The PDK used here is ASAP7 with modified .lib files: the timing, capacitance and power values were changed, while the .lef, .gds and wire RC files are unchanged. All results below are for the modified .lib, and differ from what the original PDK gives.

$ cat config.mk
export PLATFORM = asap7
export DESIGN_NAME = spi_master
export DESIGN_NICKNAME = d
export VERILOG_FILES = /design/src/rtl/spi_pkg.sv /design/src/rtl/spi_half_period_timer.sv /design/src/rtl/spi_master.sv
export SDC_FILE = /design/constraint.sdc
export NUM_CORES = 1
export LEC_CHECK = 0
export BUFFER_PORTS_ARGS = -buffer_cell BUFx4_ASAP7_75t_R
export CAP_MARGIN = 20
export CELL_PAD_IN_SITES_DETAIL_PLACEMENT = 0
export CELL_PAD_IN_SITES_GLOBAL_PLACEMENT = 1
export CORE_ASPECT_RATIO = 0.7
export CORE_MARGIN = 1
export CORE_UTILIZATION = 50
export CORNER = TC
export DETAILED_ROUTE_END_ITERATION = 16
export PLACE_DENSITY = 0.94
export SLEW_MARGIN = 20
export SYNTH_ARGS = -nofsm -noshare
export SYNTH_HDL_FRONTEND = slang
export SYNTH_HIERARCHICAL = 1
export SYNTH_MINIMUM_KEEP_SIZE = 0
export SYNTH_SLANG_ARGS = --single-unit
export TC_NLDM_LIB_FILES = /design/modified/asap7sc7p5t_AO_RVT_TT_nldm_211120.lib /design/modified/asap7sc7p5t_INVBUF_RVT_TT_nldm_220122.lib /design/modified/asap7sc7p5t_OA_RVT_TT_nldm_211120.lib /design/modified/asap7sc7p5t_SIMPLE_RVT_TT_nldm_211120.lib /design/modified/asap7sc7p5t_SEQ_RVT_TT_nldm_220123.lib
$ cat constraint.sdc
# times in ps, capacitances in fF
create_clock -name clk -period 690 [get_ports clk]
set_input_delay 138 -clock clk [delete_from_list [all_inputs] [get_ports clk]]
set_output_delay 138 -clock clk [all_outputs]
set_load 2 [all_outputs]
$ cat src/rtl/spi_pkg.sv
// Shared types and defaults for the SPI master block.
// Optional feature macro: SPI_MASTER_CS_HOLD_EN.
package spi_pkg;

    localparam int SPI_DEFAULT_CLK_DIV = 4;
    localparam int SPI_DEFAULT_DATA_W  = 8;

    typedef enum logic [2:0] {
        IDLE,
        LO,
        HI,
        GAP,
        HOLD
    } spi_state_e;

endpackage

$ cat src/rtl/spi_half_period_timer.sv
// Down-counter that measures one SCLK half-period of CLK_DIV clk cycles.
// Load restarts the count; tick marks the last cycle of the phase.
module spi_half_period_timer #(
    parameter int CLK_DIV = 4
) (
    input  logic clk,
    input  logic rst,
    input  logic load,
    output logic tick
);

    localparam int CW = $clog2(CLK_DIV);
    localparam logic [CW-1:0] RELOAD = CW'(CLK_DIV - 1);

    logic [CW-1:0] cnt_q;

    always_ff @(posedge clk or posedge rst) begin
        if (rst) begin
            cnt_q <= '0;
        end else if (load) begin
            cnt_q <= RELOAD;
        end else if (cnt_q != '0) begin
            cnt_q <= cnt_q - CW'(1);
        end
    end

    assign tick = (cnt_q == '0);

endmodule

$ cat src/rtl/spi_master.sv
// Single-word mode-0 SPI master; all pin outputs are registered.
// Define SPI_MASTER_CS_HOLD_EN to add the hold port and HOLD state.
module spi_master
    import spi_pkg::*;
#(
    parameter int CLK_DIV = SPI_DEFAULT_CLK_DIV,
    parameter int DATA_W  = SPI_DEFAULT_DATA_W
) (
    input  logic              clk,
    input  logic              rst,
    input  logic              start,
`ifdef SPI_MASTER_CS_HOLD_EN
    input  logic              hold,
`endif
    input  logic [DATA_W-1:0] tx_data,
    output logic              busy,
    output logic              done,
    output logic [DATA_W-1:0] rx_data,
    output logic              sclk,
    output logic              cs_n,
    output logic              mosi,
    input  logic              miso
);

    localparam int BW = $clog2(DATA_W + 1);
    localparam logic [BW-1:0] LAST_BIT = BW'(DATA_W - 1);
    localparam logic [BW-1:0] ALL_BITS = BW'(DATA_W);

    spi_state_e        state_q, state_d;
    logic [BW-1:0]     bit_cnt_q, bit_cnt_d;
    logic [DATA_W-1:0] tx_sh_q, tx_sh_d;
    logic [DATA_W-1:0] rx_sh_q, rx_sh_d;
    logic [DATA_W-1:0] rx_data_q, rx_data_d;
    logic              mosi_q, mosi_d;
    logic              sclk_q, sclk_d;
    logic              cs_n_q, cs_n_d;
    logic              busy_q, busy_d;
    logic              done_q, done_d;
    logic              adv_q, adv_d;
    logic              tick;
    logic              load;
`ifdef SPI_MASTER_CS_HOLD_EN
    logic              hold_q, hold_d;
`endif

    // Every phase change restarts the half-period count.
    assign load = (state_d != state_q);

    spi_half_period_timer #(
        .CLK_DIV (CLK_DIV)
    ) u_timer (
        .clk  (clk),
        .rst  (rst),
        .load (load),
        .tick (tick)
    );

    always_ff @(posedge clk or posedge rst) begin
        if (rst) begin
            state_q   <= IDLE;
            bit_cnt_q <= '0;
            tx_sh_q   <= '0;
            rx_sh_q   <= '0;
            rx_data_q <= '0;
            mosi_q    <= 1'b0;
            sclk_q    <= 1'b0;
            cs_n_q    <= 1'b1;
            busy_q    <= 1'b0;
            done_q    <= 1'b0;
            adv_q     <= 1'b0;
`ifdef SPI_MASTER_CS_HOLD_EN
            hold_q    <= 1'b0;
`endif
        end else begin
            state_q   <= state_d;
            bit_cnt_q <= bit_cnt_d;
            tx_sh_q   <= tx_sh_d;
            rx_sh_q   <= rx_sh_d;
            rx_data_q <= rx_data_d;
            mosi_q    <= mosi_d;
            sclk_q    <= sclk_d;
            cs_n_q    <= cs_n_d;
            busy_q    <= busy_d;
            done_q    <= done_d;
            adv_q     <= adv_d;
`ifdef SPI_MASTER_CS_HOLD_EN
            hold_q    <= hold_d;
`endif
        end
    end

    always_comb begin
        state_d   = state_q;
        bit_cnt_d = bit_cnt_q;
        tx_sh_d   = tx_sh_q;
        rx_sh_d   = rx_sh_q;
        rx_data_d = rx_data_q;
        mosi_d    = mosi_q;
        sclk_d    = sclk_q;
        cs_n_d    = cs_n_q;
        busy_d    = busy_q;
        done_d    = 1'b0;
        adv_d     = 1'b0;
`ifdef SPI_MASTER_CS_HOLD_EN
        hold_d    = hold_q;
`endif
        unique case (state_q)
            IDLE: begin
                if (start) begin
                    tx_sh_d   = tx_data;
                    mosi_d    = tx_data[DATA_W-1];
                    cs_n_d    = 1'b0;
                    busy_d    = 1'b1;
                    bit_cnt_d = '0;
                    state_d   = LO;
`ifdef SPI_MASTER_CS_HOLD_EN
                    hold_d    = hold;
`endif
                end
            end
            LO: begin
                // mosi moves one cycle after the falling edge.
                if (adv_q) begin
                    tx_sh_d = {tx_sh_q[DATA_W-2:0], 1'b0};
                    mosi_d  = tx_sh_q[DATA_W-2];
                end
                if (tick) begin
                    if (bit_cnt_q != ALL_BITS) begin
                        sclk_d  = 1'b1;
                        rx_sh_d = {rx_sh_q[DATA_W-2:0], miso};
                        state_d = HI;
                    end else begin
                        done_d    = 1'b1;
                        rx_data_d = rx_sh_q;
`ifdef SPI_MASTER_CS_HOLD_EN
                        if (hold_q) begin
                            busy_d  = 1'b0;
                            state_d = HOLD;
                        end else begin
                            cs_n_d  = 1'b1;
                            state_d = GAP;
                        end
`else
                        cs_n_d  = 1'b1;
                        state_d = GAP;
`endif
                    end
                end
            end
            HI: begin
                if (tick) begin
                    sclk_d    = 1'b0;
                    bit_cnt_d = bit_cnt_q + BW'(1);
                    adv_d     = (bit_cnt_q != LAST_BIT);
                    state_d   = LO;
                end
            end
            GAP: begin
                if (tick) begin
                    busy_d  = 1'b0;
                    mosi_d  = 1'b0;
                    state_d = IDLE;
                end
            end
`ifdef SPI_MASTER_CS_HOLD_EN
            HOLD: begin
                // Chained transfer: cs_n is already low.
                if (start) begin
                    tx_sh_d   = tx_data;
                    mosi_d    = tx_data[DATA_W-1];
                    busy_d    = 1'b1;
                    bit_cnt_d = '0;
                    hold_d    = hold;
                    state_d   = LO;
                end
            end
`endif
            default: begin
                state_d = IDLE;
            end
        endcase
    end

    assign busy    = busy_q;
    assign done    = done_q;
    assign rx_data = rx_data_q;
    assign sclk    = sclk_q;
    assign cs_n    = cs_n_q;
    assign mosi    = mosi_q;

endmodule

$ cat asap7_excerpts/config.mk
# Some lines of asap7/config.mk
# The design's config.mk overrides what is set with ?=.
export DONT_USE_CELLS          = *x1p*_ASAP7* *xp*_ASAP7*
export DONT_USE_CELLS          += SDF* ICG*
export MIN_ROUTING_LAYER       ?= M2
export MIN_CLK_ROUTING_LAYER   ?= M4
export MAX_ROUTING_LAYER       ?= M7
$ cat asap7_excerpts/tech.lef
# Some lines of asap7/lef/asap7_tech_1x_201209.lef
LAYER M2
  TYPE ROUTING ;
  DIRECTION HORIZONTAL ;
  WIDTH 0.018 ;
  PITCH 0.045 0.036 ;
END M2
LAYER M3
  TYPE ROUTING ;
  DIRECTION VERTICAL ;
  PITCH 0.036 ;
  WIDTH 0.018 ;
END M3
LAYER M4
  TYPE ROUTING ;
  DIRECTION HORIZONTAL ;
  PITCH 0.048 ;
  WIDTH 0.024 ;
END M4
LAYER M5
  TYPE ROUTING ;
  DIRECTION VERTICAL ;
  PITCH 0.048 ;
  WIDTH 0.024 ;
END M5
LAYER M6
  TYPE ROUTING ;
  DIRECTION HORIZONTAL ;
  PITCH 0.064 ;
  WIDTH 0.032 ;
END M6
LAYER M7
  TYPE ROUTING ;
  DIRECTION VERTICAL ;
  PITCH 0.064 ;
  WIDTH 0.032 ;
  TYPE ROUTING ;
  DIRECTION VERTICAL ;
END M7
# Some lines of asap7/lef/asap7sc7p5t_28_R_1x_220121a.lef
SITE asap7sc7p5t
  CLASS CORE ;
  SIZE 0.054 BY 0.270 ;
END asap7sc7p5t
$ cat asap7_excerpts/setRC.tcl
# Some lines of asap7/setRC.tcl
# Resistance in kohm and capacitance in fF, per um of wire. Final timing uses extracted values instead.
set_layer_rc -layer M2 -resistance 4.62311E-02 -capacitance 1.84542E-01
set_layer_rc -layer M3 -resistance 3.63251E-02 -capacitance 1.53955E-01
set_layer_rc -layer M4 -resistance 2.03083E-02 -capacitance 1.89434E-01
set_layer_rc -layer M5 -resistance 1.93005E-02 -capacitance 1.71593E-01
set_layer_rc -layer M6 -resistance 1.18619E-02 -capacitance 1.76146E-01
set_layer_rc -layer M7 -resistance 1.25311E-02 -capacitance 1.47030E-01
set_wire_rc -signal -resistance 3.23151E-02 -capacitance 1.73323E-01
set_wire_rc -clock -resistance 5.13971E-02 -capacitance 1.44549E-01
$ cat asap7_excerpts/modified/cells.lib
/* modified .lib: these are not the original PDK's values */
/* An excerpt, not the whole library; the values are the modified ones that the flow read. It holds,
   for a selection of cell families, the type with the most instances after synthesis. It also
   covers part of the worst setup path after synthesis. Delay tables are given for some arcs of that
   path, cut to the rows and columns near its slews and loads. Further tables are examples, with
   their first few index points only. All files have the units and conditions of the first.
   Everything else is left out. */
/* /design/modified/asap7sc7p5t_AO_RVT_TT_nldm_211120.lib (modified) */
library (asap7sc7p5t_AO_RVT_TT_nldm_211120) {
  delay_model : table_lookup;
  capacitive_load_unit (1,ff);
  leakage_power_unit : "1pW";
  time_unit : "1ps";
  voltage_unit : "1V";
  input_threshold_pct_fall : 50;
  input_threshold_pct_rise : 50;
  nom_voltage : 0.7;
  output_threshold_pct_fall : 50;
  output_threshold_pct_rise : 50;
  slew_lower_threshold_pct_fall : 10;
  slew_lower_threshold_pct_rise : 10;
  slew_upper_threshold_pct_fall : 90;
  slew_upper_threshold_pct_rise : 90;
  lu_table_template (delay_template_7x7_x1) {
    variable_1 : input_net_transition;
    variable_2 : total_output_net_capacitance;
  }
  power_lut_template (power_template_7x7_x1) {
    variable_1 : input_transition_time;
    variable_2 : total_output_net_capacitance;
  }
  cell (AOI21x1_ASAP7_75t_R) {
    area : 0.11664;
    leakage_power () {
      value : 341.52;
    }
    pin (Y) {
      direction : output;
      function : "(!A1 * !B) + (!A2 * !B)";
      timing () {
        related_pin : "A1";
        timing_sense : negative_unate;
        timing_type : combinational;
        cell_rise (delay_template_7x7_x1) {
          index_1 ("5, 10, 20");
          index_2 ("0.36, 0.72, 1.44");
          values ( \
            "9.04639, 10.7382, 13.9889", \
            "10.4272, 12.103, 15.3732", \
            "12.4875, 14.5048, 18.1389" \
          );
        }
      }
      internal_power () {
        related_pin : "B";
        when : "(!A1 * !A2)";
        rise_power (power_template_7x7_x1) {
          index_1 ("5, 10");
          index_2 ("0.36, 0.72");
          values ( \
            "0.180096, 0.182899", \
            "0.176018, 0.179503" \
          );
        }
      }
    }
    pin (A1) {
      direction : input;
      capacitance : 0.990143;
    }
    pin (A2) {
      direction : input;
      capacitance : 0.857327;
    }
    pin (B) {
      direction : input;
      capacitance : 1.00959;
    }
  }
}
/* /design/modified/asap7sc7p5t_INVBUF_RVT_TT_nldm_220122.lib (modified) */
library (asap7sc7p5t_INVBUF_RVT_TT_nldm_211120) {
  lu_table_template (delay_template_7x7_x1) {
    variable_1 : input_net_transition;
    variable_2 : total_output_net_capacitance;
  }
  cell (BUFx12f_ASAP7_75t_R) {
    area : 0.26244;
    pin (Y) {
      direction : output;
      function : "A";
      timing () {
        related_pin : "A";
        timing_sense : positive_unate;
        timing_type : combinational;
        cell_rise (delay_template_7x7_x1) {
          index_1 ("5, 10, 20");
          index_2 ("5.76, 11.52");
          values ( \
            "10.9341, 12.7981", \
            "12.2119, 14.0738", \
            "14.5397, 16.3927" \
          );
        }
      }
    }
    pin (A) {
      direction : input;
      capacitance : 3.06917;
    }
  }
  cell (BUFx2_ASAP7_75t_R) {
    area : 0.0729;
    leakage_power () {
      value : 315.144;
    }
    pin (Y) {
      direction : output;
      function : "A";
    }
    pin (A) {
      direction : input;
      capacitance : 0.699905;
    }
  }
  cell (INVx1_ASAP7_75t_R) {
    area : 0.04374;
    leakage_power () {
      value : 64.4601;
    }
    pin (Y) {
      direction : output;
      function : "!A";
    }
    pin (A) {
      direction : input;
      capacitance : 0.650924;
    }
  }
  cell (INVx8_ASAP7_75t_R) {
    area : 0.1458;
    pin (Y) {
      direction : output;
      function : "!A";
      timing () {
        related_pin : "A";
        timing_sense : negative_unate;
        timing_type : combinational;
        cell_rise (delay_template_7x7_x1) {
          index_1 ("10, 20, 40, 80");
          index_2 ("5.76, 11.52");
          values ( \
            "8.82758, 11.8664", \
            "11.6147, 15.5439", \
            "15.5679, 20.8482", \
            "20.8189, 28.1121" \
          );
        }
      }
    }
    pin (A) {
      direction : input;
      capacitance : 4.8411;
    }
  }
}
/* /design/modified/asap7sc7p5t_OA_RVT_TT_nldm_211120.lib (modified) */
library (asap7sc7p5t_OA_RVT_TT_nldm_211120) {
  lu_table_template (delay_template_7x7_x1) {
    variable_1 : input_net_transition;
    variable_2 : total_output_net_capacitance;
  }
  cell (OA21x2_ASAP7_75t_R) {
    area : 0.10206;
    leakage_power () {
      value : 400.1;
    }
    pin (Y) {
      direction : output;
      function : "(A1 * B) + (A2 * B)";
      timing () {
        related_pin : "A2";
        timing_sense : positive_unate;
        timing_type : combinational;
        cell_rise (delay_template_7x7_x1) {
          index_1 ("5, 10, 20");
          index_2 ("1.44, 2.88");
          values ( \
            "22.5376, 26.5774", \
            "24.1548, 28.196", \
            "27.5896, 31.6678" \
          );
        }
      }
    }
    pin (A1) {
      direction : input;
      capacitance : 0.643433;
    }
    pin (A2) {
      direction : input;
      capacitance : 0.678474;
    }
    pin (B) {
      direction : input;
      capacitance : 0.664279;
    }
  }
}
/* /design/modified/asap7sc7p5t_SIMPLE_RVT_TT_nldm_211120.lib (modified) */
library (asap7sc7p5t_SIMPLE_RVT_TT_nldm_211120) {
  lu_table_template (delay_template_7x7_x1) {
    variable_1 : input_net_transition;
    variable_2 : total_output_net_capacitance;
  }
  power_lut_template (power_template_7x7_x1) {
    variable_1 : input_transition_time;
    variable_2 : total_output_net_capacitance;
  }
  cell (AND2x2_ASAP7_75t_R) {
    area : 0.08748;
    leakage_power () {
      value : 386.448;
    }
    pin (Y) {
      direction : output;
      function : "(A * B)";
      timing () {
        related_pin : "B";
        timing_sense : positive_unate;
        timing_type : combinational;
        cell_rise (delay_template_7x7_x1) {
          index_1 ("20, 40");
          index_2 ("2.88, 5.76");
          values ( \
            "26.5621, 32.5997", \
            "31.5378, 37.6449" \
          );
        }
      }
    }
    pin (A) {
      direction : input;
      capacitance : 0.425327;
    }
    pin (B) {
      direction : input;
      capacitance : 0.463163;
    }
  }
  cell (NAND2x1_ASAP7_75t_R) {
    area : 0.08748;
    leakage_power () {
      value : 187.033;
    }
    pin (Y) {
      direction : output;
      function : "(!A) + (!B)";
      timing () {
        related_pin : "A";
        timing_sense : negative_unate;
        timing_type : combinational;
        cell_rise (delay_template_7x7_x1) {
          index_1 ("5, 10");
          index_2 ("0.72, 1.44");
          values ( \
            "9.75447, 12.5408", \
            "11.3669, 14.2448" \
          );
        }
      }
      internal_power () {
        related_pin : "B";
        rise_power (power_template_7x7_x1) {
          index_1 ("5, 10");
          index_2 ("0.72, 1.44, 2.88");
          values ( \
            "0.137665, 0.143142, 0.147577", \
            "0.13225, 0.13654, 0.141503" \
          );
        }
      }
    }
    pin (A) {
      direction : input;
      capacitance : 0.940674;
    }
    pin (B) {
      direction : input;
      capacitance : 0.940814;
    }
  }
  cell (NOR2x1_ASAP7_75t_R) {
    area : 0.08748;
    leakage_power () {
      value : 196.951;
    }
    pin (Y) {
      direction : output;
      function : "(!A * !B)";
      timing () {
        related_pin : "A";
        timing_sense : negative_unate;
        timing_type : combinational;
        cell_rise (delay_template_7x7_x1) {
          index_1 ("5, 10, 20");
          index_2 ("0.72, 1.44, 2.88");
          values ( \
            "9.21118, 11.9957, 17.4812", \
            "10.7035, 13.51, 19.024", \
            "13.0728, 16.1957, 21.7393" \
          );
        }
      }
    }
    pin (A) {
      direction : input;
      capacitance : 1.04141;
    }
    pin (B) {
      direction : input;
      capacitance : 1.05787;
    }
  }
  cell (OR2x6_ASAP7_75t_R) {
    area : 0.17496;
    pin (Y) {
      direction : output;
      function : "(A) + (B)";
      timing () {
        related_pin : "B";
        timing_sense : positive_unate;
        timing_type : combinational;
        cell_fall (delay_template_7x7_x1) {
          index_1 ("20, 40, 80");
          index_2 ("5.76, 11.52, 23.04");
          values ( \
            "42.0247, 47.9125, 57.7079", \
            "48.3949, 54.2913, 64.0751", \
            "58.2747, 64.4211, 74.4711" \
          );
        }
      }
    }
    pin (A) {
      direction : input;
      capacitance : 1.01676;
    }
    pin (B) {
      direction : input;
      capacitance : 1.00292;
    }
  }
  cell (OR3x1_ASAP7_75t_R) {
    area : 0.08748;
    leakage_power () {
      value : 192.634;
    }
    pin (Y) {
      direction : output;
      function : "(A) + (B) + (C)";
    }
    pin (A) {
      direction : input;
      capacitance : 0.591509;
    }
    pin (B) {
      direction : input;
      capacitance : 0.553062;
    }
    pin (C) {
      direction : input;
      capacitance : 0.553348;
    }
  }
  cell (TIEHIx1_ASAP7_75t_R) {
    area : 0.04374;
    leakage_power () {
      value : 1.76243;
    }
    pin (H) {
      direction : output;
      function : "1";
    }
  }
}
/* /design/modified/asap7sc7p5t_SEQ_RVT_TT_nldm_220123.lib (modified) */
library (asap7sc7p5t_SEQ_RVT_TT_nldm_220123) {
  lu_table_template (delay_template_7x7) {
    variable_1 : input_net_transition;
    variable_2 : total_output_net_capacitance;
  }
  power_lut_template (passive_power_template_7x1) {
    variable_1 : input_transition_time;
  }
  cell (DFFASRHQNx1_ASAP7_75t_R) {
    area : 0.37908;
    leakage_power () {
      value : 415.519;
    }
    pin (QN) {
      direction : output;
      function : "IQN";
      timing () {
        related_pin : "CLK";
        timing_sense : non_unate;
        timing_type : rising_edge;
        cell_rise (delay_template_7x7) {
          index_1 ("5, 10");
          index_2 ("1.44, 2.88");
          values ( \
            "44.0486, 50.7012", \
            "45.3926, 52.0497" \
          );
        }
      }
    }
    pin (CLK) {
      direction : input;
      capacitance : 0.546221;
      internal_power () {
        when : "(!D * !RESETN * !SETN * !QN)";
        rise_power (passive_power_template_7x1) {
          index_1 ("5, 10, 20");
          values ( \
            "0.234972, 0.232415, 0.228121" \
          );
        }
      }
    }
    pin (D) {
      direction : input;
      capacitance : 0.662781;
    }
    pin (RESETN) {
      direction : input;
      capacitance : 0.872952;
    }
    pin (SETN) {
      direction : input;
      capacitance : 1.27375;
    }
    ff (IQN,IQNN) {
      clear : "!SETN";
      clocked_on : "CLK";
      next_state : "!D";
      preset : "!RESETN";
    }
  }
}
(results with the modified .lib)
Word-level counts from Yosys, hierarchy flattened
Cells that the tools add are included.

Bits of input ports: 12. ROM bits: 0. Logic and storage cells: 77. Memory bits (writable): 0. Output and inout bits: 13. Latch bits: 0. Memories kept: 0. Register bits after elaboration: 38.

Magnitude comparators: 0. $add $sub $neg: 2. Bitwise gates (word level): 1. Muxes and demuxes: 32. Shift-type cells: 0. Reduce and logical (&&, ||, !) cells: 17. Equal/unequal tests: 13. Divide/modulo/power cells: 0. $mul: 0.

Operator list (count): 1-bit two-way mux (15); 3-bit AND reduction (5); 7-bit two-way mux (2); 2-bit inequality test, second input constant (7); 7-bit case mux with 2 select lines (1); 3-bit two-way mux (4); 3-bit case mux with 4 select lines (1); 4-bit AND reduction (3); 2-bit nonzero test (6); 4-bit two-way mux (2); 4-bit case mux with 2 select lines (1); 3-bit by 2-bit == test with 1-bit output, second input constant (2); 1-bit case mux with 2 select lines (3); 4-bit by 1-bit adder with 4-bit output, second input constant (1); 2-bit two-way mux (2); 4-bit by 3-bit inequality test with 1-bit output, second input constant (1); 4-bit inequality test, second input constant (1); 3-bit by 1-bit == test with 1-bit output, second input constant (1); 3-bit logical NOT (1); 3-bit inequality test (1); 1-bit case mux with 3 select lines (1); 3-bit nonzero test (1); 2-bit logical NOT (1); 2-bit by 1-bit subtractor with 2-bit output, second input constant (1); 1-bit inverter (1).

Longest topological paths before layout
Depth after elaboration: 6. Depth in mapped cells: 8. Gate-level depth less buffers: 7.

Hierarchy
The synthesis kept the hierarchy.

Modules (own cells, without submodules): spi_master (seq. area each 13.268 sq um, cells each 162, times used 1, area an instance 24.728 sq um); spi_half_period_timer (seq. area each 0.758 sq um, cells each 9, times used 1, area an instance 1.239 sq um).

Least setup slack after synthesis
No wires, ideal clock.

Kind: flip-flop to flip-flop. Start: register u_timer.cnt_q[0]. End: register rx_data_q[0], in the netlist rx_data[0]. Clock period less this slack: 250.8 ps. Path buffers: 1. Required time: 675.0 ps. Path slack: 439.2 ps. Setup time: 15.0 ps. Arrival: 235.8 ps. Cell stages (with the launch flop): 8. Cells stage by stage: DFFASRHQNx1 AND2x2 INVx1 OR3x2 OR2x6 INVx8 BUFx12f OA21x2.

Longest elaborated chain between the ends: 2.

RTL lines: start, declared (RTL line spi_half_period_timer.sv:15) `logic [CW-1:0] cnt_q;`; start signal, assigned (RTL line spi_half_period_timer.sv:23) `cnt_q <= cnt_q - CW'(1);`; 2-bit logical NOT (RTL line spi_half_period_timer.sv:27) `assign tick = (cnt_q == '0);`; via tick (RTL line spi_master.sv:40) `logic tick;`; 3-bit AND reduction (no source line); end signal, assigned (RTL line spi_master.sv:79) `rx_data_q <= rx_data_d;`; end, declared (RTL line spi_master.sv:33) `logic [DATA_W-1:0] rx_data_q, rx_data_d;`.

The timed path passes the listed nets, and every way through them passes these cells. A chain may end at the register's enable or synchronous reset.

Worst setup path in the final report
Start: register state_q[0]. End: register tx_sh_q[1].

Longest elaborated chain between the ends: 3. Elaborated cells between the ends (all ways): 7. Classes of those cells: eq/ne (3); mux (1); reduce/logical (3).

RTL lines: start, declared (RTL line spi_master.sv:29) `spi_state_e state_q, state_d;`; start signal, assigned (RTL line spi_master.sv:75) `state_q <= state_d;`; 3-bit by 1-bit == test with 1-bit output / 3-bit logical NOT (equally long branches) (RTL line spi_master.sv:107) `unique case (state_q)`; 2-bit inequality test (no source line) / 2-bit nonzero test (equally long branches); 3-bit AND reduction (no source line); end signal, assigned (RTL line spi_master.sv:77) `tx_sh_q <= tx_sh_d;`; end, declared (RTL line spi_master.sv:31) `logic [DATA_W-1:0] tx_sh_q, tx_sh_d;`.

Parallel ways exist; a longest one is shown, timed or not.

The excerpt's cells in the synthesized netlist
Cells by type: DFFASRHQNx1 (count 37, total area 14.026 sq um); INVx1 (count 26, total area 1.137 sq um); NAND2x1 (count 21, total area 1.837 sq um); AOI21x1 (count 15, total area 1.750 sq um); OA21x2 (count 12, total area 1.225 sq um); AND2x2 (count 11, total area 0.962 sq um); BUFx2 (count 4, total area 0.292 sq um); NOR2x1 (count 2, total area 0.175 sq um); OR3x1 (count 2, total area 0.175 sq um); TIEHIx1 (count 2, total area 0.087 sq um); BUFx12f (count 1, total area 0.262 sq um); OR2x6 (count 1, total area 0.175 sq um); INVx8 (count 1, total area 0.146 sq um); types not in the excerpt (16) (count 36, total area 3.718 sq um); total (count 171, total area 25.967 sq um).

Cell delays on the worst setup path before layout
No wires, ideal clock.

Kind: flip-flop to flip-flop. Launch clock arrival: 0.0 ps.

Arc by arc: DFFASRHQNx1 (timing arc CLK -> QN, edges rise -> rise, slew at the input 0.0 ps, fanout 3, load 1.62 fF, cell delay 43.5 ps, output arrival 43.5 ps); AND2x2 (timing arc B -> Y, edges rise -> rise, slew at the input 21.8 ps, fanout 6, load 3.61 fF, cell delay 28.5 ps, output arrival 72.1 ps); INVx1 (timing arc A -> Y, edges rise -> fall, slew at the input 20.3 ps, fanout 2, load 1.09 fF, cell delay 12.1 ps, output arrival 84.2 ps); OR3x2 (timing arc C -> Y, edges fall -> fall, slew at the input 12.8 ps, fanout 4, load 4.03 fF, cell delay 56.1 ps, output arrival 140.3 ps); OR2x6 (timing arc B -> Y, edges fall -> fall, slew at the input 30.3 ps, fanout 2, load 6.29 fF, cell delay 45.8 ps, output arrival 186.1 ps); INVx8 (timing arc A -> Y, edges fall -> rise, slew at the input 20.2 ps, fanout 8, load 9.64 fF, cell delay 14.3 ps, output arrival 200.5 ps); BUFx12f (timing arc A -> Y, edges rise -> rise, slew at the input 16.6 ps, fanout 10, load 7.02 fF, cell delay 14.2 ps, output arrival 214.6 ps); OA21x2 (timing arc A2 -> Y, edges rise -> rise, slew at the input 7.6 ps, fanout 1, load 0.66 fF, cell delay 21.2 ps, output arrival 235.8 ps).

Arrival: 235.8 ps. Required time: 675.0 ps. Path slack: 439.2 ps.

(results with the modified .lib)
==> results by group <==
Power and ir drop
  – Total power: 0.226 mW
  – Leakage: 43.9 nW
  – PwrDens: 7200 nW/um^2
  – Worst VDD drop: 2.75 mV

Route
  – M2 wire length: 166 um
  – Antenna-violating nets left: 0
  – DRC errors left: 0
  – Detailed Route WL: 387 um
  – Vias: 1,626
  – Pre-antenna DRT Iters: 3
  – Initial DRC Count: 56
  – M3 wire len: 169 um
  – Wirelength per Cell: 1.40 um
  – Routed wl M4: 29 um
  – Vias per std cell: 5.87

Global route
  – GR Overflow Total: 0
  – First-pass GRT wire length: 676 um
  – GR Util All Layers: 6.21%
  – Vias in the first global route: 1,514
  – Largest net degree at the start of global routing: 36

Clocking
  – Clk sinks: 37
  – Setup Fix Bufs, Post-CTS: 0
  – Maximum buffer depth of the clock tree: 2
  – CTS tree: done
  – Number of CTS-inserted buffers: 5
  – Clock root buffer master: BUFx2
  – Hold-fix buffers at CTS: 0
  – Post-CTS Resized: 0
  – Clock slew seen by the registers of the worst setup and hold paths: 28 ps
  – H-tree levels: 2
  – Latest clock arrival within the worst-skew pair: 40 ps

Critical path
  – CP Max Fanout: 13
  – Crit path depth: 5
  – Worst path slowest cell: DFFASRHQNx1
  – Bufs and invs on worst path: 1
  – Most frequent CP cell: NAND2x1
  – CP Launch Type: flip-flop
  – Cell Chain, Critical Path: INVx1, NAND2x1, NAND2x1, OA211x2, AOI21x1
  – CP Capture Type: flip-flop
  – Crit Reg-Reg Endpoint: tx_sh_q[1]
  – Crit path kind: flip-flop to flip-flop
  – Arrival time worst endpoint: 309 ps
  – Delay-heaviest family, CP: simple AND/OR/NAND/NOR gates
  – Worst EP required: 714 ps
  – R2r startpoint: state_q[0]
  – FF-to-FF path depth: 5
  – Slowest Stage Delay on Critical Path: 77 ps
  – Register-to-Register Setup Slack: 405 ps

Min path
  – Hold path start: tx_sh_q[2]
  – Min-delay worst type: flip-flop to flip-flop
  – Hold path cells: 1
  – Worst Hold End: tx_sh_q[2]

Timing
  – Setup TNS Final: 0 ps
  – Max Fclk: 3.51 GHz
  – Final critical-path share of the clock period: 41.2%
  – Max Slew Vio Count: 0
  – Setup Viol. Count Final: 0
  – Unrepaired setup endpoints after global routing: no
  – Worst Tran Pin Value: 104 ps
  – Final min period: 285 ps
  – Final Hold Vio Count: 0
  – Worst Skew: 3.66 ps
  – Max-slew headroom: 67.4%

Floorplan
  – Die Y: 8.03 um
  – I/O pins: 25
  – CORE AREA: 51.0 sq um
  – Starting density of the core: 50.9%
  – Die X: 10.6 um
  – # rows: 22
  – Die ar.: 85.2 sq um

Logic synthesis
  – Most area-consuming cells after synthesis: DFFASRHQNx1 (54%), NAND2x1 (7.1%), AOI21x1 (6.7%), OA21x2 (4.7%), INVx1 (4.4%)
  – Top FF cell, synth: DFFASRHQNx1
  – Synth area leader: DFFASRHQNx1
  – YS warnings: 33
  – Syn_area_per_cell: 0.152 sq um
  – Cell area after synthesis: 26.0 sq um
  – Top-area cell type share of the netlist area: 54.0%
  – Register area share after synthesis: 54.0%
  – Top-count cell post-synth: DFFASRHQNx1
  – Flops & latches, synth: 37
  – Gate Count Post-Synth: 171
  – Async SR Flop Fraction: 100%
  – Distinct cells, synth: 29
  – List of most frequent post-synthesis cells: DFFASRHQNx1 (37), INVx1 (26), NAND2x1 (21)

Cells and area
  – # diodes: 0
  – Final core utilization: 61.5%
  – Layout cell share with drive strength beyond 1: 29.6%
  – Design Area, Final: 31.3 sq um
  – Area grow syn2layout: 20.7%
  – Nets: 244

Status
  – Status: complete, no violations

Placement
  – DP Wirelength: 294 um
  – Gpl congestion: 0.515
  – Post-Place Cell Area: 30.7 sq um
  – Port Buffers: 24

Job
  – Max_cap viols: 0
-- worst register-to-register path: cells and delay by family (launching register included) --
kind                   cells  stage delay (ps)
and+or+nand+nor            2               83
DFF                        1               77
buffers and inverters      1               47
AOI/OAI and AO/OA          2               63
-- area by class of cell --
cell class	count	area, sq um
fill	278	19.7
sequential	37	14.0
multi-input combinational	97	9.78
timing repair buffer	25	2.54
tie	37	1.62
inverter	29	1.43
tap	44	1.28
clock buffer	6	0.539
clock inverter	2	0.131
-- sequential cells by signal (all words and copies together) (netlist names), 2 cells and up --
signal and flops:
state_q 2, u_timer/cnt_q 2, rx_data 8, tx_sh_q 7
bit_cnt_q 4, rx_sh_q 8
-- stage by stage --
stage | setup slack (ps) | hold WS, ps | instances
floorplan | 397 | 45.9 | 206
global placement | 409 | 47.7 | 269
detailed placement | 408 | 48.7 | 269
CTS | 405 | 47.5 | 277
global route | 388 | 49.1 | 277
finish | 405 | 46.9 | 277
-- cells in the final DEF (no fill, tap or decap), drive strengths merged --
cell type	netlist	layout
AOI21	15	15
NOR2	2	2
OA21	12	12
OAI21	4	4
AO21	12	12
AO32	2	2
OR3	3	3
AND5	1	1
OR4	1	1
INV	29	31
AND3	2	2
AOI211	1	1
DFFASRHQN	37	37
AND4	1	1
OR2	2	2
OA211	6	6
TIEHI	2	37
NAND2	21	21
BUF	6	31
AND2	11	11
OAI22	1	1
-- routing by layer --
metal / global-route usage [%] / share of wire, %
M7: 0 / 0
M4: 2.39 / 7.5
M6: 0 / 0
M3: 9.90 / 44
M2: 15.5 / 43
M5: 3.39 / 5.7
-- logic make-up (layout without fill, tap and decap cells) --
kind of cell / Yosys count / in the layout / synth area share (%)
AOI/OAI and AO/OA: 53 / 53 / 22.2
buffers and inverters: 35 / 62 / 7.97
DFF: 37 / 37 / 54.0
other: 2 / 37 / 0.337
and+or+nand+nor: 44 / 44 / 15.4
-- power by group --
part | internal [mW] | total [mW] | switching [mW]
Sequential | 0.0798 | 0.102 | 0.0220
Combinational | 0.0345 | 0.0887 | 0.0542
Clock | 0.0113 | 0.0353 | 0.0240
-- how the worst max path moves through the flow --
stage               start         end
2_1_floorplan         rst        cs_n
3_3_place_gp        start  tx_sh_q[0]
3_5_place_dp   state_q[0]  tx_sh_q[1]
4_1_cts        state_q[0]  tx_sh_q[1]
5_1_grt        state_q[0]  tx_sh_q[1]
6_report       state_q[0]  tx_sh_q[1]
(Power assumes the default switching activity.)
